This run uses the ASAP7 PDK with modified .lib files. The gates' delay, capacitance and power values were changed, so the results differ from those of the original ASAP7. The other PDK files (.lef, .gds, wire RC) are unchanged.

### config.mk
export PLATFORM = asap7
export DESIGN_NAME = uart_tx_pacer_flat
export DESIGN_NICKNAME = d
export VERILOG_FILES = /design/src/rtl/uart_tx_pacer_if.sv /design/src/rtl/uart_tx_pacer.sv /design/src/flat_wrapper.sv
export SDC_FILE = /design/constraint.sdc
export NUM_CORES = 1
export LEC_CHECK = 0
export BC_NLDM_LIB_FILES = /design/modified/asap7sc7p5t_AO_RVT_FF_nldm_211120.lib /design/modified/asap7sc7p5t_INVBUF_RVT_FF_nldm_220122.lib /design/modified/asap7sc7p5t_OA_RVT_FF_nldm_211120.lib /design/modified/asap7sc7p5t_SIMPLE_RVT_FF_nldm_211120.lib /design/modified/asap7sc7p5t_SEQ_RVT_FF_nldm_220123.lib
export BUFFER_PORTS_ARGS = -buffer_cell BUFx2_ASAP7_75t_R
export CORE_ASPECT_RATIO = 1.4
export CORE_UTILIZATION = 56
export CORNER = BC
export DETAILED_ROUTE_END_ITERATION = 8
export PLACE_DENSITY = 0.82
export SYNTH_ARGS = -nofsm -noshare
export SYNTH_HDL_FRONTEND = slang
export SYNTH_SLANG_ARGS = --single-unit
### constraint.sdc
# times in ps, capacitances in fF
create_clock -name i_Clock -period 450 [get_ports i_Clock]
set_input_delay 22.5 -clock i_Clock [delete_from_list [all_inputs] [get_ports i_Clock]]
set_output_delay 22.5 -clock i_Clock [all_outputs]
set_load 0.5 [all_outputs]
### src/rtl/uart_tx_pacer_if.sv
// Producer-side bus of the UART transmit pacer: byte write strobe in,
// FIFO status plus the paced transmitter strobe out.
interface uart_tx_pacer_if #(
    parameter int ADDR_W = 4
);
    logic              i_Wr_DV;
    logic [7:0]        i_Wr_Byte;
    logic              o_Full;
    logic              o_Empty;
    logic [ADDR_W:0]   o_Count;
    logic              o_Overflow;
    logic              o_TX_DV;
    logic [7:0]        o_TX_Byte;
    logic              o_Busy;

    modport master (
        output i_Wr_DV,
        output i_Wr_Byte,
        input  o_Full,
        input  o_Empty,
        input  o_Count,
        input  o_Overflow,
        input  o_TX_DV,
        input  o_TX_Byte,
        input  o_Busy
    );

    modport slave (
        input  i_Wr_DV,
        input  i_Wr_Byte,
        output o_Full,
        output o_Empty,
        output o_Count,
        output o_Overflow,
        output o_TX_DV,
        output o_TX_Byte,
        output o_Busy
    );
endinterface

### src/rtl/uart_tx_pacer.sv
// Byte FIFO plus pacing FSM feeding a UART transmitter that has no ready
// output. Bytes are handed over as one-cycle o_TX_DV strobes spaced
// GAP_CLKS clocks apart so a frame always finishes before the next starts.
module uart_tx_pacer #(
    parameter int CLKS_PER_BIT = 217,
    parameter int DEPTH        = 16,
    parameter int ADDR_W       = 4,
    parameter int GAP_CLKS     = 10 * (CLKS_PER_BIT + 1) + 2
) (
    input logic            i_Clock,
    input logic            i_Rst_L,
    uart_tx_pacer_if.slave bus
);

    localparam int                GAP_W      = $clog2(GAP_CLKS + 1);
    localparam logic [ADDR_W:0]   FULL_COUNT = (ADDR_W + 1)'(DEPTH);
    localparam logic [GAP_W-1:0]  GAP_LOAD   = GAP_W'(GAP_CLKS - 2);

    typedef enum logic [1:0] {
        IDLE,
        ISSUE,
        WAIT
    } state_t;

    state_t            state_q, state_d;
    logic [ADDR_W-1:0] wr_ptr_q, wr_ptr_d;
    logic [ADDR_W-1:0] rd_ptr_q, rd_ptr_d;
    logic [ADDR_W:0]   count_q, count_d;
    logic [GAP_W-1:0]  gap_q, gap_d;
    logic [7:0]        head_q, head_d;
    logic [7:0]        tx_byte_q, tx_byte_d;
    logic              tx_dv_q, tx_dv_d;
    logic              ovf_q, ovf_d;
    logic [7:0]        mem_q [DEPTH];
    logic              pop;
    logic              push;

    // Pacing FSM: the head byte is taken on the edge that enters ISSUE, then WAIT holds off the next one.
    always_comb begin
        state_d = state_q;
        gap_d   = gap_q;
        pop     = 1'b0;
        case (state_q)
            IDLE: begin
                if (count_q != '0) begin
                    pop     = 1'b1;
                    state_d = ISSUE;
                end
            end
            ISSUE: begin
                gap_d   = GAP_LOAD;
                state_d = WAIT;
            end
            WAIT: begin
                if (gap_q != '0) begin
                    gap_d = gap_q - 1'b1;
                end else if (count_q != '0) begin
                    pop     = 1'b1;
                    state_d = ISSUE;
                end else begin
                    state_d = IDLE;
                end
            end
            default: state_d = IDLE;
        endcase
    end

    // FIFO bookkeeping; a full FIFO still accepts a write on a pop cycle because the popped slot is reused.
    always_comb begin
        push      = bus.i_Wr_DV && ((count_q != FULL_COUNT) || pop);
        wr_ptr_d  = push ? wr_ptr_q + 1'b1 : wr_ptr_q;
        rd_ptr_d  = pop ? rd_ptr_q + 1'b1 : rd_ptr_q;
        count_d   = count_q;
        if (push && !pop) begin
            count_d = count_q + 1'b1;
        end else if (pop && !push) begin
            count_d = count_q - 1'b1;
        end
        head_d    = pop ? mem_q[rd_ptr_q] : head_q;
        tx_dv_d   = (state_q == ISSUE);
        tx_byte_d = (state_q == ISSUE) ? head_q : tx_byte_q;
        ovf_d     = bus.i_Wr_DV && !push;
    end

    // Control and output registers; reset drops all queued bytes and any gap in progress.
    always_ff @(posedge i_Clock or negedge i_Rst_L) begin
        if (!i_Rst_L) begin
            state_q   <= IDLE;
            wr_ptr_q  <= '0;
            rd_ptr_q  <= '0;
            count_q   <= '0;
            gap_q     <= '0;
            head_q    <= 8'h00;
            tx_byte_q <= 8'h00;
            tx_dv_q   <= 1'b0;
            ovf_q     <= 1'b0;
        end else begin
            state_q   <= state_d;
            wr_ptr_q  <= wr_ptr_d;
            rd_ptr_q  <= rd_ptr_d;
            count_q   <= count_d;
            gap_q     <= gap_d;
            head_q    <= head_d;
            tx_byte_q <= tx_byte_d;
            tx_dv_q   <= tx_dv_d;
            ovf_q     <= ovf_d;
        end
    end

    // Storage array; contents are meaningless until written, so it needs no reset.
    always_ff @(posedge i_Clock) begin
        if (push) begin
            mem_q[wr_ptr_q] <= bus.i_Wr_Byte;
        end
    end

    assign bus.o_Full     = (count_q == FULL_COUNT);
    assign bus.o_Empty    = (count_q == '0);
    assign bus.o_Count    = count_q;
    assign bus.o_Overflow = ovf_q;
    assign bus.o_TX_DV    = tx_dv_q;
    assign bus.o_TX_Byte  = tx_byte_q;
    assign bus.o_Busy     = (state_q != IDLE) || (count_q != '0);

endmodule

### src/flat_wrapper.sv
// flat-port wrapper written by rule: the top's interface ports become plain ports
module uart_tx_pacer_flat 
#(
    parameter int CLKS_PER_BIT = 217,
    parameter int DEPTH        = 16,
    parameter int ADDR_W       = 4,
    parameter int GAP_CLKS     = 10 * (CLKS_PER_BIT + 1) + 2
)
  (i_Clock, i_Rst_L, bus_i_Wr_DV, bus_i_Wr_Byte, bus_o_Full, bus_o_Empty, bus_o_Count, bus_o_Overflow, bus_o_TX_DV, bus_o_TX_Byte, bus_o_Busy);
  uart_tx_pacer_if #(.ADDR_W(ADDR_W)) bus_i ();
  input logic i_Clock;
  input logic i_Rst_L;
  input wire logic [$bits(bus_i.i_Wr_DV)-1:0] bus_i_Wr_DV;
  input wire logic [$bits(bus_i.i_Wr_Byte)-1:0] bus_i_Wr_Byte;
  output wire logic [$bits(bus_i.o_Full)-1:0] bus_o_Full;
  output wire logic [$bits(bus_i.o_Empty)-1:0] bus_o_Empty;
  output wire logic [$bits(bus_i.o_Count)-1:0] bus_o_Count;
  output wire logic [$bits(bus_i.o_Overflow)-1:0] bus_o_Overflow;
  output wire logic [$bits(bus_i.o_TX_DV)-1:0] bus_o_TX_DV;
  output wire logic [$bits(bus_i.o_TX_Byte)-1:0] bus_o_TX_Byte;
  output wire logic [$bits(bus_i.o_Busy)-1:0] bus_o_Busy;
  assign bus_i.i_Wr_DV = bus_i_Wr_DV;
  assign bus_i.i_Wr_Byte = bus_i_Wr_Byte;
  assign bus_o_Full = bus_i.o_Full;
  assign bus_o_Empty = bus_i.o_Empty;
  assign bus_o_Count = bus_i.o_Count;
  assign bus_o_Overflow = bus_i.o_Overflow;
  assign bus_o_TX_DV = bus_i.o_TX_DV;
  assign bus_o_TX_Byte = bus_i.o_TX_Byte;
  assign bus_o_Busy = bus_i.o_Busy;
  uart_tx_pacer #(.CLKS_PER_BIT(CLKS_PER_BIT), .DEPTH(DEPTH), .ADDR_W(ADDR_W), .GAP_CLKS(GAP_CLKS)) u_core (.i_Clock(i_Clock), .i_Rst_L(i_Rst_L), .bus(bus_i));
endmodule
### asap7_excerpts/config.mk
# From asap7/config.mk (excerpt)
# The design's config.mk overrides what is set with ?=.
export DONT_USE_CELLS          = *x1p*_ASAP7* *xp*_ASAP7*
export DONT_USE_CELLS          += SDF* ICG*
export IO_PLACER_H             ?= M4
export IO_PLACER_V             ?= M5
export PLACE_DENSITY ?= 0.60
export MIN_ROUTING_LAYER       ?= M2
export MIN_CLK_ROUTING_LAYER   ?= M4
export MAX_ROUTING_LAYER       ?= M7
### asap7_excerpts/tech.lef
# From asap7/lef/asap7_tech_1x_201209.lef (excerpt)
LAYER M2
  TYPE ROUTING ;
  DIRECTION HORIZONTAL ;
  WIDTH 0.018 ;
  PITCH 0.045 0.036 ;
END M2
LAYER M3
  TYPE ROUTING ;
  DIRECTION VERTICAL ;
  PITCH 0.036 ;
  WIDTH 0.018 ;
END M3
LAYER M4
  TYPE ROUTING ;
  DIRECTION HORIZONTAL ;
  PITCH 0.048 ;
  WIDTH 0.024 ;
END M4
LAYER M5
  TYPE ROUTING ;
  DIRECTION VERTICAL ;
  PITCH 0.048 ;
  WIDTH 0.024 ;
END M5
LAYER M6
  TYPE ROUTING ;
  DIRECTION HORIZONTAL ;
  PITCH 0.064 ;
  WIDTH 0.032 ;
END M6
LAYER M7
  TYPE ROUTING ;
  DIRECTION VERTICAL ;
  PITCH 0.064 ;
  WIDTH 0.032 ;
  TYPE ROUTING ;
  DIRECTION VERTICAL ;
END M7
# From asap7/lef/asap7sc7p5t_28_R_1x_220121a.lef (excerpt)
SITE asap7sc7p5t
  CLASS CORE ;
  SIZE 0.054 BY 0.270 ;
END asap7sc7p5t
### asap7_excerpts/setRC.tcl
# From asap7/setRC.tcl (excerpt)
# kohm/um and fF/um, for estimates until the routed wires are extracted.
set_layer_rc -layer M2 -resistance 4.62311E-02 -capacitance 1.84542E-01
set_layer_rc -layer M3 -resistance 3.63251E-02 -capacitance 1.53955E-01
set_layer_rc -layer M4 -resistance 2.03083E-02 -capacitance 1.89434E-01
set_layer_rc -layer M5 -resistance 1.93005E-02 -capacitance 1.71593E-01
set_layer_rc -layer M6 -resistance 1.18619E-02 -capacitance 1.76146E-01
set_layer_rc -layer M7 -resistance 1.25311E-02 -capacitance 1.47030E-01
set_wire_rc -signal -resistance 3.23151E-02 -capacitance 1.73323E-01
set_wire_rc -clock -resistance 5.13971E-02 -capacitance 1.44549E-01
### asap7_excerpts/modified/cells.lib
/* modified .lib: these are not the original PDK's values */
/* Excerpt of the modified library that the flow read. Cells: for some kinds of gate, the type with
   the most total area after synthesis (run 1). Some cells of the worst setup path after layout (run
   1) are included. Delay tables are given for some arcs of that path, cut to the rows and columns
   near its slews and loads. Where several tables fit an arc's edges, the slowest sets its delay;
   tables that set no delay on this path are left out. Further tables are examples, with their first
   few index points only. All files have the units and conditions of the first. Everything else is
   left out. */
/* /design/modified/asap7sc7p5t_AO_RVT_FF_nldm_211120.lib (modified) */
library (asap7sc7p5t_AO_RVT_FF_nldm_211120) {
  delay_model : table_lookup;
  capacitive_load_unit (1,ff);
  leakage_power_unit : "1pW";
  time_unit : "1ps";
  voltage_unit : "1V";
  input_threshold_pct_fall : 50;
  input_threshold_pct_rise : 50;
  nom_voltage : 0.77;
  output_threshold_pct_fall : 50;
  output_threshold_pct_rise : 50;
  slew_lower_threshold_pct_fall : 10;
  slew_lower_threshold_pct_rise : 10;
  slew_upper_threshold_pct_fall : 90;
  slew_upper_threshold_pct_rise : 90;
  lu_table_template (delay_template_7x7_x1) {
    variable_1 : input_net_transition;
    variable_2 : total_output_net_capacitance;
  }
  cell (AO21x1_ASAP7_75t_R) {
    area : 0.08748;
    leakage_power () {
      value : 141.886;
    }
    pin (Y) {
      direction : output;
      function : "(A1 * A2) + (B)";
      max_capacitance : 46.08;
    }
    pin (A1) {
      direction : input;
      capacitance : 0.539407;
      rise_capacitance : 0.539407;
      fall_capacitance : 0.532089;
    }
    pin (A2) {
      direction : input;
      capacitance : 0.551731;
      rise_capacitance : 0.551731;
      fall_capacitance : 0.551581;
    }
    pin (B) {
      direction : input;
      capacitance : 0.551983;
      rise_capacitance : 0.545332;
      fall_capacitance : 0.551983;
    }
  }
  cell (AO22x1_ASAP7_75t_R) {
    area : 0.13122;
    pin (Y) {
      direction : output;
      function : "(A1 * A2) + (B1 * B2)";
      max_capacitance : 46.08;
      timing () {
        related_pin : "B1";
        timing_sense : positive_unate;
        timing_type : combinational;
        when : "(!A1 * A2 * B2)";
        cell_fall (delay_template_7x7_x1) {
          index_1 ("10, 20");
          index_2 ("0.72, 1.44, 2.88");
          values ( \
            "19.8824, 22.3172, 26.441", \
            "23.1369, 25.5479, 29.6147" \
          );
        }
      }
    }
    pin (A1) {
      direction : input;
      capacitance : 0.361155;
      rise_capacitance : 0.361155;
      fall_capacitance : 0.360952;
    }
    pin (A2) {
      direction : input;
      capacitance : 0.392451;
      rise_capacitance : 0.387633;
      fall_capacitance : 0.392451;
    }
    pin (B1) {
      direction : input;
      capacitance : 0.382353;
      rise_capacitance : 0.382353;
      fall_capacitance : 0.377836;
    }
    pin (B2) {
      direction : input;
      capacitance : 0.405532;
      rise_capacitance : 0.405532;
      fall_capacitance : 0.40503;
    }
  }
}
/* /design/modified/asap7sc7p5t_INVBUF_RVT_FF_nldm_220122.lib (modified) */
library (asap7sc7p5t_INVBUF_RVT_FF_nldm_211120) {
  lu_table_template (delay_template_7x7_x1) {
    variable_1 : input_net_transition;
    variable_2 : total_output_net_capacitance;
  }
  cell (BUFx2_ASAP7_75t_R) {
    area : 0.0729;
    leakage_power () {
      value : 220.926;
    }
    pin (Y) {
      direction : output;
      function : "A";
      max_capacitance : 92.16;
      timing () {
        related_pin : "A";
        timing_sense : positive_unate;
        timing_type : combinational;
        cell_rise (delay_template_7x7_x1) {
          index_1 ("5, 10");
          index_2 ("1.44, 2.88, 5.76");
          values ( \
            "18.7362, 22.1129, 28.1005", \
            "20.9875, 24.3556, 30.3468" \
          );
        }
      }
    }
    pin (A) {
      direction : input;
      capacitance : 0.577042;
      rise_capacitance : 0.577042;
      fall_capacitance : 0.576706;
    }
  }
  cell (INVx1_ASAP7_75t_R) {
    area : 0.04374;
    leakage_power () {
      value : 60.34;
    }
    pin (Y) {
      direction : output;
      function : "!A";
      max_capacitance : 46.08;
      timing () {
        related_pin : "A";
        timing_sense : negative_unate;
        timing_type : combinational;
        cell_rise (delay_template_7x7_x1) {
          index_1 ("5, 10");
          index_2 ("0.72, 1.44, 2.88");
          values ( \
            "5.0451, 6.96343, 10.7198", \
            "6.48081, 8.59696, 12.3364" \
          );
        }
      }
    }
    pin (A) {
      direction : input;
      capacitance : 0.847808;
      rise_capacitance : 0.847761;
      fall_capacitance : 0.847808;
    }
  }
}
/* /design/modified/asap7sc7p5t_OA_RVT_FF_nldm_211120.lib (modified) */
library (asap7sc7p5t_OA_RVT_FF_nldm_211120) {
  lu_table_template (delay_template_7x7_x1) {
    variable_1 : input_net_transition;
    variable_2 : total_output_net_capacitance;
  }
  power_lut_template (power_template_7x7_x1) {
    variable_1 : input_transition_time;
    variable_2 : total_output_net_capacitance;
  }
  cell (OA21x2_ASAP7_75t_R) {
    area : 0.10206;
    leakage_power () {
      value : 151.543;
    }
    pin (Y) {
      direction : output;
      function : "(A1 * B) + (A2 * B)";
      max_capacitance : 92.16;
      timing () {
        related_pin : "A2";
        timing_sense : positive_unate;
        timing_type : combinational;
        cell_rise (delay_template_7x7_x1) {
          index_1 ("10, 20");
          index_2 ("5.76, 11.52, 23.04");
          values ( \
            "31.9569, 42.769, 63.6464", \
            "35.6582, 46.4647, 67.3392" \
          );
        }
      }
      internal_power () {
        related_pin : "B";
        when : "(!A1 * A2)";
        rise_power (power_template_7x7_x1) {
          index_1 ("5, 10, 20");
          index_2 ("1.44, 2.88");
          values ( \
            "0.236577, 0.247525", \
            "0.230148, 0.24037", \
            "0.224966, 0.232281" \
          );
        }
      }
    }
    pin (A1) {
      direction : input;
      capacitance : 0.581256;
      rise_capacitance : 0.573513;
      fall_capacitance : 0.581256;
    }
    pin (A2) {
      direction : input;
      capacitance : 0.609581;
      rise_capacitance : 0.609581;
      fall_capacitance : 0.609516;
    }
    pin (B) {
      direction : input;
      capacitance : 0.598142;
      rise_capacitance : 0.598142;
      fall_capacitance : 0.591497;
    }
  }
}
/* /design/modified/asap7sc7p5t_SIMPLE_RVT_FF_nldm_211120.lib (modified) */
library (asap7sc7p5t_SIMPLE_RVT_FF_nldm_250407) {
  lu_table_template (delay_template_7x7) {
    variable_1 : input_net_transition;
    variable_2 : total_output_net_capacitance;
  }
  power_lut_template (power_template_7x7) {
    variable_1 : input_transition_time;
    variable_2 : total_output_net_capacitance;
  }
  cell (AND2x2_ASAP7_75t_R) {
    area : 0.08748;
    cell_leakage_power : 183.693;
    leakage_power () {
      value : 183.693;
    }
    pin (Y) {
      direction : output;
      function : "(A * B)";
      max_capacitance : 92.16;
    }
    pin (A) {
      direction : input;
      capacitance : 0.656011;
      rise_capacitance : 0.656011;
      fall_capacitance : 0.642914;
    }
    pin (B) {
      direction : input;
      capacitance : 0.669333;
      rise_capacitance : 0.668321;
      fall_capacitance : 0.669333;
    }
  }
  cell (AND4x1_ASAP7_75t_R) {
    area : 0.10206;
    pin (Y) {
      direction : output;
      function : "(A * B * C * D)";
      max_capacitance : 46.08;
      timing () {
        related_pin : "B";
        timing_sense : positive_unate;
        timing_type : combinational;
        cell_rise (delay_template_7x7) {
          index_1 ("40, 80");
          index_2 ("2.88, 5.76");
          values ( \
            "40.377, 50.4741", \
            "45.9855, 56.0891" \
          );
        }
      }
    }
    pin (A) {
      direction : input;
      capacitance : 0.762804;
      rise_capacitance : 0.76141;
      fall_capacitance : 0.762804;
    }
    pin (B) {
      direction : input;
      capacitance : 0.712076;
      rise_capacitance : 0.712076;
      fall_capacitance : 0.699847;
    }
    pin (C) {
      direction : input;
      capacitance : 0.710049;
      rise_capacitance : 0.710049;
      fall_capacitance : 0.696733;
    }
    pin (D) {
      direction : input;
      capacitance : 0.730865;
      rise_capacitance : 0.730865;
      fall_capacitance : 0.716704;
    }
  }
  cell (FAx1_ASAP7_75t_R) {
    area : 0.20412;
    cell_leakage_power : 369.392;
    leakage_power () {
      value : 369.392;
    }
    pin (CON) {
      direction : output;
      function : "(!A * !B) + (!A * !CI) + (!B * !CI)";
      max_capacitance : 46.08;
      timing () {
        related_pin : "CI";
        timing_sense : negative_unate;
        timing_type : combinational;
        when : "(A * !B)";
        cell_fall (delay_template_7x7) {
          index_1 ("80, 160, 320");
          index_2 ("0.72, 1.44");
          values ( \
            "37.5173, 45.9034", \
            "46.7792, 57.8111", \
            "57.6778, 71.8307" \
          );
        }
      }
    }
    pin (SN) {
      direction : output;
      function : "(A * B * !CI) + (A * !B * CI) + (!A * B * CI) + (!A * !B * !CI)";
      max_capacitance : 46.08;
    }
    pin (A) {
      direction : input;
      capacitance : 2.04328;
      rise_capacitance : 2.04328;
      fall_capacitance : 2.0414;
    }
    pin (B) {
      direction : input;
      capacitance : 2.24198;
      rise_capacitance : 2.23871;
      fall_capacitance : 2.24198;
    }
    pin (CI) {
      direction : input;
      capacitance : 1.65129;
      rise_capacitance : 1.64904;
      fall_capacitance : 1.65129;
    }
  }
  cell (NAND2x1_ASAP7_75t_R) {
    area : 0.08748;
    cell_leakage_power : 199.352;
    leakage_power () {
      value : 199.352;
    }
    pin (Y) {
      direction : output;
      function : "(!A) + (!B)";
      max_capacitance : 46.08;
      internal_power () {
        related_pin : "B";
        rise_power (power_template_7x7) {
          index_1 ("5, 10");
          index_2 ("0.72, 1.44");
          values ( \
            "0.31079, 0.339794", \
            "0.283459, 0.308623" \
          );
        }
      }
    }
    pin (A) {
      direction : input;
      capacitance : 1.00345;
      rise_capacitance : 1.00345;
      fall_capacitance : 0.972138;
    }
    pin (B) {
      direction : input;
      capacitance : 1.00491;
      rise_capacitance : 1.00341;
      fall_capacitance : 1.00491;
    }
  }
  cell (NAND2x2_ASAP7_75t_R) {
    area : 0.1458;
    pin (Y) {
      direction : output;
      function : "(!A) + (!B)";
      max_capacitance : 92.16;
      timing () {
        related_pin : "B";
        timing_sense : negative_unate;
        timing_type : combinational;
        cell_fall (delay_template_7x7) {
          index_1 ("20, 40, 80");
          index_2 ("2.88, 5.76");
          values ( \
            "11.3207, 15.6622", \
            "13.9222, 19.6897", \
            "16.6746, 24.4144" \
          );
        }
      }
    }
    pin (A) {
      direction : input;
      capacitance : 1.95215;
      rise_capacitance : 1.95215;
      fall_capacitance : 1.89366;
    }
    pin (B) {
      direction : input;
      capacitance : 2.06624;
      rise_capacitance : 2.06269;
      fall_capacitance : 2.06624;
    }
  }
  cell (NOR2x1_ASAP7_75t_R) {
    area : 0.08748;
    cell_leakage_power : 120.646;
    leakage_power () {
      value : 120.646;
    }
    pin (Y) {
      direction : output;
      function : "(!A * !B)";
      max_capacitance : 46.08;
      timing () {
        related_pin : "A";
        timing_sense : negative_unate;
        timing_type : combinational;
        cell_rise (delay_template_7x7) {
          index_1 ("5, 10");
          index_2 ("0.72, 1.44, 2.88");
          values ( \
            "9.40427, 12.0226, 17.1436", \
            "11.0935, 13.7954, 18.942" \
          );
        }
      }
    }
    pin (A) {
      direction : input;
      capacitance : 0.980496;
      rise_capacitance : 0.947475;
      fall_capacitance : 0.980496;
    }
    pin (B) {
      direction : input;
      capacitance : 0.993771;
      rise_capacitance : 0.993771;
      fall_capacitance : 0.992007;
    }
  }
  cell (OR3x1_ASAP7_75t_R) {
    area : 0.08748;
    cell_leakage_power : 188.569;
    leakage_power () {
      value : 188.569;
    }
    pin (Y) {
      direction : output;
      function : "(A) + (B) + (C)";
      max_capacitance : 46.08;
      timing () {
        related_pin : "A";
        timing_sense : positive_unate;
        timing_type : combinational;
        cell_rise (delay_template_7x7) {
          index_1 ("5, 10, 20");
          index_2 ("0.72, 1.44");
          values ( \
            "9.3864, 11.3421", \
            "10.7087, 12.6669", \
            "12.5148, 14.5012" \
          );
        }
      }
    }
    pin (A) {
      direction : input;
      capacitance : 0.647158;
      rise_capacitance : 0.647158;
      fall_capacitance : 0.645942;
    }
    pin (B) {
      direction : input;
      capacitance : 0.607055;
      rise_capacitance : 0.595445;
      fall_capacitance : 0.607055;
    }
    pin (C) {
      direction : input;
      capacitance : 0.639805;
      rise_capacitance : 0.626831;
      fall_capacitance : 0.639805;
    }
  }
  cell (TIEHIx1_ASAP7_75t_R) {
    area : 0.04374;
    cell_leakage_power : 2.03239;
    leakage_power () {
      value : 2.03239;
    }
    pin (H) {
      direction : output;
      function : "1";
    }
  }
  cell (XNOR2x2_ASAP7_75t_R) {
    area : 0.16038;
    cell_leakage_power : 245.44;
    leakage_power () {
      value : 245.44;
    }
    pin (Y) {
      direction : output;
      function : "(A * B) + (!A * !B)";
      max_capacitance : 92.16;
      timing () {
        related_pin : "B";
        timing_sense : non_unate;
        timing_type : combinational;
        cell_rise (delay_template_7x7) {
          index_1 ("10, 20");
          index_2 ("1.44, 2.88, 5.76");
          values ( \
            "27.62, 30.4979, 35.6629", \
            "30.9655, 33.8417, 39.0106" \
          );
        }
      }
    }
    pin (A) {
      direction : input;
      capacitance : 1.12553;
      rise_capacitance : 1.11886;
      fall_capacitance : 1.12553;
    }
    pin (B) {
      direction : input;
      capacitance : 1.05491;
      rise_capacitance : 1.05491;
      fall_capacitance : 0.954946;
    }
  }
}
/* /design/modified/asap7sc7p5t_SEQ_RVT_FF_nldm_220123.lib (modified) */
library (asap7sc7p5t_SEQ_RVT_FF_nldm_220123) {
  lu_table_template (delay_template_7x7) {
    variable_1 : input_net_transition;
    variable_2 : total_output_net_capacitance;
  }
  power_lut_template (passive_power_template_7x1) {
    variable_1 : input_transition_time;
  }
  cell (DFFASRHQNx1_ASAP7_75t_R) {
    area : 0.37908;
    pin (QN) {
      direction : output;
      function : "IQN";
      max_capacitance : 46.08;
      timing () {
        related_pin : "CLK";
        timing_sense : non_unate;
        timing_type : rising_edge;
        cell_rise (delay_template_7x7) {
          index_1 ("20, 40");
          index_2 ("1.44, 2.88, 5.76");
          values ( \
            "65.7225, 74.2954, 88.5235", \
            "71.4948, 80.07, 94.2971" \
          );
        }
      }
    }
    pin (CLK) {
      direction : input;
      capacitance : 0.477994;
      rise_capacitance : 0.477994;
      fall_capacitance : 0.47781;
    }
    pin (D) {
      direction : input;
      capacitance : 0.592258;
      rise_capacitance : 0.592258;
      fall_capacitance : 0.589485;
    }
    pin (RESETN) {
      direction : input;
      capacitance : 0.762764;
      rise_capacitance : 0.762764;
      fall_capacitance : 0.760288;
    }
    pin (SETN) {
      direction : input;
      capacitance : 1.10624;
      rise_capacitance : 1.104;
      fall_capacitance : 1.10624;
    }
    ff (IQN,IQNN) {
      clear : "!SETN";
      clocked_on : "CLK";
      next_state : "!D";
      preset : "!RESETN";
    }
  }
  cell (DFFHQNx1_ASAP7_75t_R) {
    area : 0.2916;
    leakage_power () {
      value : 247.145;
    }
    pin (QN) {
      direction : output;
      function : "IQN";
      max_capacitance : 46.08;
    }
    pin (CLK) {
      direction : input;
      capacitance : 0.495909;
      rise_capacitance : 0.491577;
      fall_capacitance : 0.495909;
      internal_power () {
        when : "(!D * !QN)";
        fall_power (passive_power_template_7x1) {
          index_1 ("5, 10, 20");
          values ( \
            "1.05841, 1.04987, 1.04226" \
          );
        }
      }
    }
    pin (D) {
      direction : input;
      capacitance : 0.590282;
      rise_capacitance : 0.590282;
      fall_capacitance : 0.588293;
    }
    ff (IQN,IQNN) {
      clocked_on : "CLK";
      next_state : "!D";
    }
  }
}
(results with the modified .lib)
==> Yosys cells after proc, flatten, opt, wreduce, memory -nomap -nowiden <==
Memory sizes are Yosys's and may differ from the RTL's. A register that Yosys moved wholly into a read port is not among the register bits.
Cells that the tools add are included.
{ "totals": {"register_bits": 37, "ram_bits": 128, "in_bits": 11, "output_inout_bits": 18, "elab_cells": 52, "n_memories": 1} }
{ "classes": {"addsub": 5, "n_eq_ne": 7, "n_mux": 13, "reduce_logical": 18} }
{ "memory_table": {"columns": ["name", "words", "width", "read_ports", "rd_clocked_by_memory_dff", "wr", "line", "source"], "rows": [
  ["u_core.mem_q", 16, 8, 1, 1, 1, "uart_tx_pacer.sv:34", "logic [7:0] mem_q [DEPTH];"]
]} }
{ "op_table": {"columns": ["cell", "n"], "rows": [
  ["one-hot mux 12 bit (2 select lines)", 1],
  ["2-to-1 mux 12 bit", 1],
  ["nonzero test 12 bit", 1],
  ["subtractor 12 x 1 -> 12 bit (second input constant)", 1],
  ["2-to-1 mux 5 bit", 2],
  ["adder 4 x 1 -> 4 bit (second input constant)", 2],
  ["one-hot mux 2 bit (3 select lines)", 1],
  ["nonzero test 2 bit", 3],
  ["adder 5 x 1 -> 5 bit (second input constant)", 1],
  ["equality test 5 bit (second input constant)", 1],
  ["logical NOT 5 bit", 1],
  ["2-to-1 mux 1 bit", 5],
  ["inequality test 5 bit (second input constant)", 1],
  ["nonzero test 5 bit", 1],
  ["subtractor 5 x 1 -> 5 bit (second input constant)", 1],
  ["logical AND 1 bit", 4],
  ["2-to-1 mux 2 bit", 2],
  ["inequality test 2 x 1 -> 1 bit (second input constant)", 2],
  ["AND reduction 2 bit", 2],
  ["logical NOT 1 bit", 3],
  ["equality test 2 x 1 -> 1 bit (second input constant)", 1],
  ["equality test 2 bit (second input constant)", 1],
  ["logical NOT 2 bit", 1],
  ["logical OR 1 bit", 2],
  ["2 further kinds", 2]
]} }

==> Longest topological paths before layout <==
Gate-level depths: netlist (run 1).
{ "logic_depth": {"ltp_word": 10, "depth_mapped": 11, "depth_no_buf": 9} }

==> Worst setup path after synthesis (run 1) <==
Ideal clock, no wire load.
{ "synth_timing": {"path_type": "register -> register", "startpoint": "register u_core.gap_q[0]", "endpoint": "register u_core.count_q[3], in the netlist u_core.bus.o_Count[3]", "setup_time_ps": 21.9, "arrival_time_ps": 429.5, "slack_ps": -1.4, "path_stages_with_launch": 11, "synth_period_minus_slack_ps": 451.4, "cell_sequence": "DFFASRHQNx1 -> AND4x2 -> AO32x2 -> BUFx6f -> OA21x2 -> NAND2x2 -> FAx1 -> FAx1 -> OA211x2 -> AO22x1 -> XNOR2x2"} }
{ "synth_via": {"elab_chain_len": 8, "word_cells_on_any_way": 11} }
{ "synth_lines": {"columns": ["item", "line", "source"], "rows": [
  ["start: declaration", "uart_tx_pacer.sv:29", "logic [GAP_W-1:0] gap_q, gap_d;"],
  ["start signal: assignment", "uart_tx_pacer.sv:102", "gap_q <= gap_d;"],
  ["nonzero test 12 bit (*)", "uart_tx_pacer.sv:55", "if (gap_q != '0) begin"],
  ["2-to-1 mux 1 bit (*)", "uart_tx_pacer.sv:55", null],
  ["one-hot mux 1 bit (2 select lines) (*)", "uart_tx_pacer.sv:43", "case (state_q)"],
  ["logical OR 1 bit", "uart_tx_pacer.sv:70", "push = bus.i_Wr_DV && ((count_q != FULL_COUNT) || pop);"],
  ["logical AND 1 bit", "uart_tx_pacer.sv:70", null],
  ["logical NOT 1 bit", "uart_tx_pacer.sv:76", "end else if (pop && !push) begin"],
  ["logical AND 1 bit", "uart_tx_pacer.sv:76", null],
  ["nonzero test 2 bit (no source line)", null, null],
  ["end signal: assignment", "uart_tx_pacer.sv:101", "count_q <= count_d;"],
  ["end: declaration", "uart_tx_pacer.sv:28", "logic [ADDR_W:0] count_q, count_d;"]
]} }
Every way passes the cells marked *; elsewhere a longest branch is shown, timed or not.
A chain may end at the register's enable or synchronous reset.

==> Worst setup path after layout (run 1) <==
{ "layout_timing": {"startpoint": "register u_core.gap_q[8]", "endpoint": "register u_core.count_q[3], in the netlist u_core.bus.o_Count[3]"} }
The elaborated chain is that of the path after synthesis.

==> Use of the excerpt's cells after synthesis (run 1) <==
{ "synth_cells_by_type": {"columns": ["cell_type", "n", "area_um2"], "rows": [
  ["DFFHQNx1", 128, 37.325],
  ["DFFASRHQNx1", 45, 17.059],
  ["OA21x2", 101, 10.308],
  ["NAND2x1", 114, 9.973],
  ["AO21x1", 106, 9.273],
  ["AND2x2", 75, 6.561],
  ["NOR2x1", 34, 2.974],
  ["BUFx2", 35, 2.552],
  ["AO22x1", 17, 2.231],
  ["INVx1", 50, 2.187],
  ["XNOR2x2", 9, 1.443],
  ["AND4x1", 10, 1.021],
  ["NAND2x2", 4, 0.583],
  ["FAx1", 2, 0.408],
  ["OR3x1", 3, 0.262],
  ["TIEHIx1", 1, 0.044],
  ["types not in the excerpt (18)", 146, 18.298],
  ["total", 880, 122.501]
]} }

==> Slew, load and delay along the final worst setup path (run 1) <==
Extracted parasitics: loads include the wires, and delays are computed at the effective capacitance, not at the whole load.
{ "layout_launch": {"path_type": "register -> register", "launch_clock_arrival_ps": 97.0} }
{ "layout_path_arcs": {"columns": ["cell_type", "pins", "edge_in_out", "input_wire_delay_ps", "input_transition_ps", "output_load_fF", "cell_delay_ps"], "rows": [
  ["DFFASRHQNx1", "CLK -> QN", "rise -> rise", 0.0, 21.5, 3.17, 76.1],
  ["AND4x1", "B -> Y", "rise -> rise", 0.2, 43.2, 4.66, 46.9],
  ["AO32x2", "A2 -> Y", "rise -> rise", 0.3, 41.2, 3.83, 32.7],
  ["OA21x2", "A2 -> Y", "rise -> rise", 0.5, 19.5, 6.35, 36.3],
  ["NAND2x2", "B -> Y", "rise -> fall", 0.6, 32.9, 3.53, 14.1],
  ["FAx1", "CI -> CON", "fall -> rise", 0.3, 18.8, 3.25, 48.1],
  ["FAx1", "CI -> CON", "rise -> fall", 0.2, 82.4, 1.36, 45.3],
  ["OA211x2", "C -> Y", "fall -> fall", 0.1, 58.4, 0.44, 57.8],
  ["AO22x1", "B1 -> Y", "fall -> fall", 0.0, 13.2, 1.11, 22.2],
  ["XNOR2x2", "B -> Y", "fall -> rise", 0.1, 11.7, 0.81, 26.9]
]} }
{ "layout_capture": {"arrival_time_ps": 505.8, "required_ps": 525.7, "slack_ps": 19.9} }

(results with the modified .lib)
==> flow_summary.ini, run 1 <==
[logic_synthesis]
ys_ff_latch = 173
ys_warn_count = 1
synth_area_sq_um = 122.5
synth_cells = 880
synth.largest_area_cell = DFFHQNx1
synth_area_leaders = DFFHQNx1 30%, DFFASRHQNx1 14%, OA21x2 8.4%
yosysSeqAreaShare_pct = 44.39
synthArstFlopShare_pct = 26.01
synth.avg_cell_area_sq_um = 0.1392
synth_ff_type = DFFHQNx1
synth_top_cell_area_share_pct = 30.47
synth_cell_types = 34

[clock_tree]
cts-buffers-inserted = 17
cts_tree = done
clk_latency_ps = 97
ctsHoldBuffers = 30
clockBufferDepth = 2
clk_pin_slew_worst_paths_ps = 22
cts.sinks = 173
cts_root_buf = BUFx4
htree_levels = 4
post_cts_resized = 0
postCtsSetupRepairBufs = 0

[finish]
nNetsFinal = 964
layout_common_cells = 128 x DFFHQNx1, 114 x NAND2x1, 106 x AO21x1
final_core_util_pct = 61.44
final_common_cell = DFFHQNx1
nFillCells = 1080
layout-drive-gt1-share_pct = 32.47
area_growth_pct = 8.105
multi_input_area_sq_um = 59.75
regArea_sq_um = 54.38
antenna_cells = 0

[critical_path]
worstSetupPathType = flop to flop
crit_cells = 9
cp.required_ps = 526
cpMostUsedCell = FAx1
max_stage_delay_ps = 76
reg2reg_depth = 9
crit_fanout = 5
slowest_stage = DFFASRHQNx1
cp-start-kind = flop
worstPathArrival_ps = 506
critPathCaptureType = flop
cp_num_buf_inv = 0
critical_path.top_delay_family = compound AO/OA/AOI/OAI gates
crit_chain = AND4x1 -> AO32x2 -> OA21x2 -> NAND2x2 -> FAx1 -> FAx1 -> OA211x2 -> AO22x1 -> XNOR2x2

[timing]
grt_setup_unrepaired = false
fin_skew_ps = 6.970
finalHoldViolCount = 0
setup_viol = 0
worstMarginPinSlew_ps = 205.4
relSlewSlack_pct = 35.82
finalCritPeriodShare_pct = 95.58
slew_viol_final = 0
period_needed_ps = 430.1
max_freq_mhz = 2325
whs_ps = 3.357

[hold_path]
min_path_cells = 4
hp-class = input pin to flop

[floorplanning]
num_rows = 64
die_area_sq_um = 282.8
num_io_pins = 29
core_area_sq_um = 215.6
start_util_pct = 56.83
die_width_um = 14.50
die_height_um = 19.50

[place]
portBuffers = 28
dp.final_hpwl_um = 1476
place.gp.congestion = 0.5840

[flow_run]
max_cap_viol_count = 0

[grt]
track_usage_pct = 10.33
grt_pass1_vias = 7228
grt-ovfl-total = 0
grt_start_max_net_pins = 66
grt_pass1_wl_um = 3714

[power_and_ir_drop]
vdd_drop_max_mv = 5.401
power_leakage_nw = 151.1
power_mw = 2.860
power_density_nw_per_um2 = 21600

[routing]
drt_pass1_iterations = 4
wire_per_inst_um = 2.148
via_per_inst = 7.251
antenna_left = 0
vias = 7918
drc = 0
drtIter0Drc = 207
drt-total-wl_um = 2346

[outcome]
status = finished, final reports clean
[tightest hold or removal path, delay by kind of cell]
kind / cells / cell delay [ps]
AO/OA/AOI/OAI: 1 / 25
buffers and inverters: 3 / 73
[registers in the layout, summed over array words and instances (netlist names)]
name,count
u_core.mem_q,128
u_core.gap_q,12
u_core.bus.o_TX_Byte,8
u_core.head_q,8
u_core.bus.o_Count,5
u_core.rd_ptr_q,4
u_core.wr_ptr_q,4
u_core.state_q,2
u_core.bus.o_Overflow,1
u_core.bus.o_TX_DV,1
[through the flow]
step           instances  setup TNS [ps]  setup slack [ps]  instance area (sq um)
2_1_floorplan        924          -1.395            -1.395                  124.4
3_3_place_gp        1028               0             32.15                  125.0
3_5_place_dp        1028               0             27.61                  125.0
4_1_cts             1090               0             19.81                  132.3
5_1_grt             1092               0             8.466                  132.4
6_report            1092               0             19.91                  132.4
[area by class of cell]
cell class                      instances  share of cell area [%]
Tap cell                              128                   2.818
Tie cell                               45                   1.486
Multi-Input combinational cell        594                   45.12
Inverter                               50                   1.651
Clock inverter                         11                  0.6275
Clock buffer                           21                   3.226
Timing Repair Buffer                   70                   4.007
Sequential cell                       173                   41.07
[worst paths after layout]
kind | start | end | slack, ps
setup reg to reg | u_core.gap_q[8]$_DFFE_PN0P_ | u_core.bus.o_Count[3]$_DFFE_PN0P_ | 20
min in group asynchronous | i_Rst_L | u_core.bus.o_TX_DV$_DFF_PN0_ | 9
max in group asynchronous | i_Rst_L | u_core.bus.o_Count[4]$_DFFE_PN0P_ | 390
hold / removal | bus_i_Wr_Byte[7] | u_core.mem_q[8][7]$_DFFE_PP_ | 3
hold reg to reg | u_core.mem_q[11][6]$_DFFE_PP_ | u_core.mem_q[11][6]$_DFFE_PP_ | 49
setup / recovery | u_core.gap_q[8]$_DFFE_PN0P_ | u_core.bus.o_Count[3]$_DFFE_PN0P_ | 20
[power by group]
part           leakage (nW)  internal [mW]  switching, mW
combinational           100          0.474          0.318
sequential             39.3           1.40          0.165
clock                  11.4          0.277          0.229
[cells by family (layout without fill, tap and decap cells)]
| group | after synthesis | after routing | synth area share, % |
|---|---|---|---|
| and+or+nand+nor | 299 | 299 | 22.40 |
| AOI/OAI and AO/OA | 284 | 284 | 24.86 |
| DFF | 173 | 173 | 44.39 |
| buffers and inverters | 112 | 152 | 6.796 |
| xor gates and xnor gates | 9 | 9 | 1.178 |
| adders and majority gates | 2 | 2 | 0.3333 |
| other | 1 | 45 | 0.03571 |
[synthesized netlist by cell type (10+ instances only)]
| cell | n |
|---|---|
| DFFHQNx1 | 128 |
| NAND2x1 | 114 |
| AO21x1 | 106 |
| OA21x2 | 101 |
| AND2x2 | 75 |
| INVx1 | 50 |
| DFFASRHQNx1 | 45 |
| AND3x1 | 39 |
| BUFx2 | 35 |
| NOR2x1 | 34 |
| AO22x1 | 17 |
| AOI22x1 | 17 |
| BUFx6f | 15 |
| OAI21x1 | 13 |
| AND4x1 | 10 |
| BUFx3 | 10 |
[metal layers]
layer | vias up | share of wire [%] | routed length (um) | GRT usage [%]
M2 | 4406 | 35 | 824 | 21.97
M1 | 3067 | - | - | -
M6 | 0 | 0 | 0 | 0
M5 | 2 | 2.4 | 56 | 3.005
M4 | 35 | 7.5 | 176 | 1.724
M7 | - | 0 | 0 | 0
M3 | 408 | 55 | 1289 | 23.13
Note: power is estimated with default switching activity, not from simulation.
==> run 2, diff against run 1 <==
CORE_UTILIZATION = 48   (was 56)
PLACE_DENSITY = 0.73   (was 0.82)
(results with the modified .lib)
==> run 2 against run 1 <==
  * Clock power is 3.9% higher
  * Core utilization is 8.3 points lower
  * Via count is 2.5% lower
  * First-iteration DRC count is 38% lower
  * Combinational power hardly changed
  * Critical path depth stayed put
  * Final area is 0.44% higher
  * Count of clock-buffer cells in the layout is 6 higher
  * Power is 0.72% higher
==> flow_summary.ini, run 2 (synthesis gave the netlist of run 1 again) <==
[outcome]
status = finished, final reports clean

[finish]
reg_top3 = u_core.mem_q: 128 flops, u_core.gap_q: 12 flops
nFillCells = 1245
layout_common_cells = 128 x DFFHQNx1, 114 x NAND2x1, 106 x AO21x1
layout-drive-gt1-share_pct = 32.29
top_register = u_core.mem_q
final_common_cell = DFFHQNx1
nNetsFinal = 963
largest_reg_flops = 128
final_cells = 1101
antenna_cells = 0
area_growth_pct = 8.581

[hold_path]
hp-class = input pin to async pin

[critical_path]
slowest_stage = DFFASRHQNx1
worstPathArrival_ps = 503
cp.required_ps = 524
worstSetupPathType = flop to flop
r2r_slack_ps = 22
crit_fanout = 5
crit_chain = AND4x1 -> AO32x2 -> OA21x2 -> NAND2x2 -> FAx1 -> FAx1 -> OA211x2 -> AO22x1 -> XNOR2x2
critical_path.top_delay_family = compound AO/OA/AOI/OAI gates
cp-start-kind = flop
critPathCaptureType = flop
max_stage_delay_ps = 79
cp_num_buf_inv = 0
cpMostUsedCell = FAx1

[routing]
antenna_left = 0
via_per_inst = 7.014
drtIter0Drc = 129
drt_pass1_iterations = 4
vias = 7722
wire_per_inst_um = 2.079
drt-total-wl_um = 2289
drc = 0

[clock_tree]
cts.sinks = 173
cts_tree = done
cts_root_buf = BUFx4
postCtsSetupRepairBufs = 0
htree_levels = 4
clk_latency_ps = 98
clk_pin_slew_worst_paths_ps = 19
cts-buffers-inserted = 17
post_cts_resized = 0
clockBufferDepth = 2

[power_and_ir_drop]
comb_power_share_pct = 27.6
vdd_drop_max_mv = 5.003
clkPwrFrac_pct = 18.3
power_leakage_nw = 152.2
intPower_mw = 2.189
power_density_nw_per_um2 = 21660
power.switching_uw = 691.7
power_switching_share_pct = 24.01
pwr-share-seq_pct = 54.1

[grt]
grt_start_max_net_pins = 66
grt_pass1_wl_um = 3614
track_usage_pct = 8.833
grt-ovfl-total = 0
grt_pass1_vias = 7069

[timing]
period_needed_ps = 428.4
relSlewSlack_pct = 34.36
fin_skew_ps = 7.006
slew_viol_final = 0
finalCritPeriodShare_pct = 95.20
max_freq_mhz = 2334
setup_viol = 0
worstMarginPinSlew_ps = 210.0
tns_ps = 0
finalHoldViolCount = 0
grt_setup_unrepaired = false

[floorplanning]
die_width_um = 15.50
num_rows = 69
core_area_sq_um = 250.5
die_height_um = 20.90
num_io_pins = 29
start_util_pct = 48.90
die_area_sq_um = 324.0

[place]
portBuffers = 28
place.gp.congestion = 0.5315
dp_cells = 1039
dp.final_hpwl_um = 1455

[flow_run]
max_cap_viol_count = 0
-- run 2: per-stage QoR --
step / area (sq um) / worst slack, ps / total power [mW] / util, % / hold slack (ps)
CTS: 133.0 / 22.68 / 2.885 / 53.10 / 1.188
global placement: 125.4 / 33.25 / 2.370 / 50.05 / 48.96
detailed placement: 125.4 / 28.40 / 2.375 / 50.05 / 48.73
finish: 133.0 / 21.60 / 2.881 / 53.10 / 1.851
floorplan: 124.4 / -1.395 / 2.314 / - / -2.348
global route: 133.0 / 8.760 / 2.949 / 53.10 / 1.703
-- run 2: worst reg2reg max path: cells and delay by family, from the launching register on --
family / cells / stage delay [ps]
AOI/OAI and AO/OA: 4 / 150
xor gates and xnor gates: 1 / 27
adders and majority gates: 2 / 94
DFF: 1 / 79
and+or+nand+nor: 2 / 59
-- run 2: layout make-up --
class | instances | area, sq um | share of cell area (%)
clock buffer | 27 | 5.118 | 3.847
clock inverter | 5 | 0.3353 | 0.2521
inverter | 50 | 2.187 | 1.644
multi-input combinational | 594 | 59.75 | 44.92
sequential | 173 | 54.38 | 40.89
tap | 138 | 4.024 | 3.025
tie | 45 | 1.968 | 1.480
timing repair buffer | 69 | 5.249 | 3.946
-- run 2: what timing repair did --
action / in CTS / in global routing
hold endpoints to repair: 177 / 0
setup endpoints to repair: 0 / 0
hold buffers: 30 / 0
-- run 2: path summary, 6_finish.rpt --
check,start,to,depth (start not counted)
max,u_core.gap_q[10]$_DFFE_PN0P_,u_core.bus.o_Count[3]$_DFFE_PN0P_,9
min reg2reg,u_core.mem_q[15][6]$_DFFE_PP_,u_core.mem_q[15][6]$_DFFE_PP_,1
min,i_Rst_L,u_core.bus.o_TX_Byte[3]$_DFFE_PN0P_,4
max in group asynchronous,i_Rst_L,u_core.bus.o_Count[2]$_DFFE_PN0P_,4
max reg2reg,u_core.gap_q[10]$_DFFE_PN0P_,u_core.bus.o_Count[3]$_DFFE_PN0P_,9
min in group i_Clock,bus_i_Wr_Byte[6],u_core.mem_q[8][6]$_DFFE_PP_,6
-- run 2: power groups by stage --
| stage | combinational [mW] | sequential [mW] | clock (mW) |
|---|---|---|---|
| 2_1_floorplan | 0.745 | 1.57 | 0 |
| 3_3_place_gp | 0.780 | 1.59 | 0 |
| 3_5_place_dp | 0.784 | 1.59 | 0 |
| 4_1_cts | 0.795 | 1.56 | 0.531 |
| 5_1_grt | 0.830 | 1.57 | 0.547 |
| 6_report | 0.795 | 1.56 | 0.527 |
-- run 2: metal layers --
metal,vias up,wire [um],share of wire [%],GRT usage (%)
M1,3065,-,-,-
M2,4324,839,37,18.50
M3,310,1265,55,20.09
M4,23,153,6.7,1.734
M5,0,30,1.3,2.172
M6,0,0,0,0
M7,-,0,0,0
==> run 3, diff against run 2 <==
RECOVER_POWER = 50   (was not set)
(results with the modified .lib)
==> run 3 against run 2 <==
  * Hold slack hardly changed
  * Die area stayed put
  * Power hardly changed
  * Cell count stayed put
  * Worst setup slack better by 3.3 ps
  * Register-to-register slack better by 3 ps
  * Global-route usage stayed put
  * Largest cell class unchanged
==> flow_summary.ini, run 3 (synthesis gave the netlist of run 1 again) <==
[timing]
setup_viol = 0
finalHoldViolCount = 0
finalCritPeriodShare_pct = 94.47
max_freq_mhz = 2352
tns_ps = 0
slew_viol_final = 0
relSlewSlack_pct = 34.35
grt_setup_unrepaired = false
setup_ws_ps = 24.88
period_needed_ps = 425.1
worstMarginPinSlew_ps = 210.1
fin_skew_ps = 7.006

[routing]
via_per_inst = 7.006
drc = 0
vias = 7714
drt-total-wl_um = 2289
drtIter0Drc = 129
drt_pass1_iterations = 4
antenna_left = 0
wire_per_inst_um = 2.079

[power_and_ir_drop]
vdd_drop_max_mv = 4.993
power_density_nw_per_um2 = 21670
power_leakage_nw = 151.3
power_mw = 2.879

[finish]
antenna_cells = 0
final_cell_area_sq_um = 132.9
area_growth_pct = 8.463
final_common_cell = DFFHQNx1
nNetsFinal = 963
reg_top3 = u_core.mem_q: 128 flops, u_core.gap_q: 12 flops
top_register = u_core.mem_q
layout_common_cells = 128 x DFFHQNx1, 115 x NAND2x1, 106 x AO21x1
largest_reg_flops = 128
layout-drive-gt1-share_pct = 32.19
final_cells = 1101

[clock_tree]
cts_root_buf = BUFx4
clk_latency_ps = 98
htree_levels = 4
clk_pin_slew_worst_paths_ps = 19
ctsHoldBuffers = 30
clockBufferDepth = 2
cts-buffers-inserted = 17
post_cts_resized = 0
cts_tree = done
postCtsSetupRepairBufs = 0
cts.sinks = 173

[floorplanning]
die_height_um = 20.90
die_width_um = 15.50
num_rows = 69
die_area_sq_um = 324.0
start_util_pct = 48.90
core_area_sq_um = 250.5
num_io_pins = 29

[grt]
grt_start_max_net_pins = 66
grt_pass1_wl_um = 3614
track_usage_pct = 8.833
grt_pass1_vias = 7069
grt-ovfl-total = 0

[place]
dp_slack_ps = 28.40
dp.final_hpwl_um = 1455
portBuffers = 28
dp_cells = 1039
place.gp.congestion = 0.5315
placed_area_sq_um = 125.4

[critical_path]
worstSetupPathType = flop to flop
critPathCaptureType = flop
cp-start-kind = flop
crit_fanout = 5
cp.required_ps = 524
worstPathArrival_ps = 499

[outcome]
status = finished, final reports clean

[flow_run]
max_cap_viol_count = 0

[hold_path]
hp-class = input pin to async pin
-- run 3: path summary, 6_finish.rpt --
path | to | from | slack [ps] | cells past startpoint
worst min-delay path | u_core.bus.o_TX_Byte[3]$_DFFE_PN0P_ | i_Rst_L | 2 | 4
min in group i_Clock | u_core.mem_q[8][6]$_DFFE_PP_ | bus_i_Wr_Byte[6] | 5 | 6
worst min register to register | u_core.mem_q[15][6]$_DFFE_PP_ | u_core.mem_q[15][6]$_DFFE_PP_ | 48 | 1
worst max-delay path | u_core.bus.o_Count[3]$_DFFE_PN0P_ | u_core.gap_q[10]$_DFFE_PN0P_ | 25 | 9
max in group asynchronous | u_core.bus.o_Count[2]$_DFFE_PN0P_ | i_Rst_L | 389 | 4
worst max register to register | u_core.bus.o_Count[3]$_DFFE_PN0P_ | u_core.gap_q[10]$_DFFE_PN0P_ | 25 | 9
-- run 3: cell type report --
cell class	count	area, sq um
multi-input cells	594	59.69
fillers	1246	117.6
repair buffers	69	5.161
inverters	50	2.187
clock inverters	5	0.3353
clock buffers	27	5.118
flip-flops and latches	173	54.38
tie cells	45	1.968
well taps	138	4.024
-- run 3: metrics by stage --
stage                     util (%)  hold WS, ps
after floorplan                  -       -2.348
after global placement       50.05        48.96
after detailed placement     50.05        48.73
after CTS                    53.10        1.188
after global routing         53.04        1.703
final                        53.04        1.876
-- run 3: worst max-delay path, stage by stage (launching register included) --
cell and delay (ps):
DFFASRHQNx1 79, AND4x1 44, AO32x2 31, OA21x2 35, NAND2x2 14, FAx1 48, FAx1 46, OA211x2 58
AO22x1 22, XNOR2x2 27
-- run 3: where the power goes --
group          total, mW  switching (mW)  leakage [nW]  internal, mW
clock              0.527           0.211          12.6         0.316
sequential          1.56           0.161          39.3          1.40
combinational      0.794           0.319          99.4         0.474
-- run 3: layer usage --
metal	global-route usage [%]	wire length, um
M7	0	0
M6	0	0
M5	2.172	30
M4	1.734	153
M3	20.09	1265
M2	18.50	838
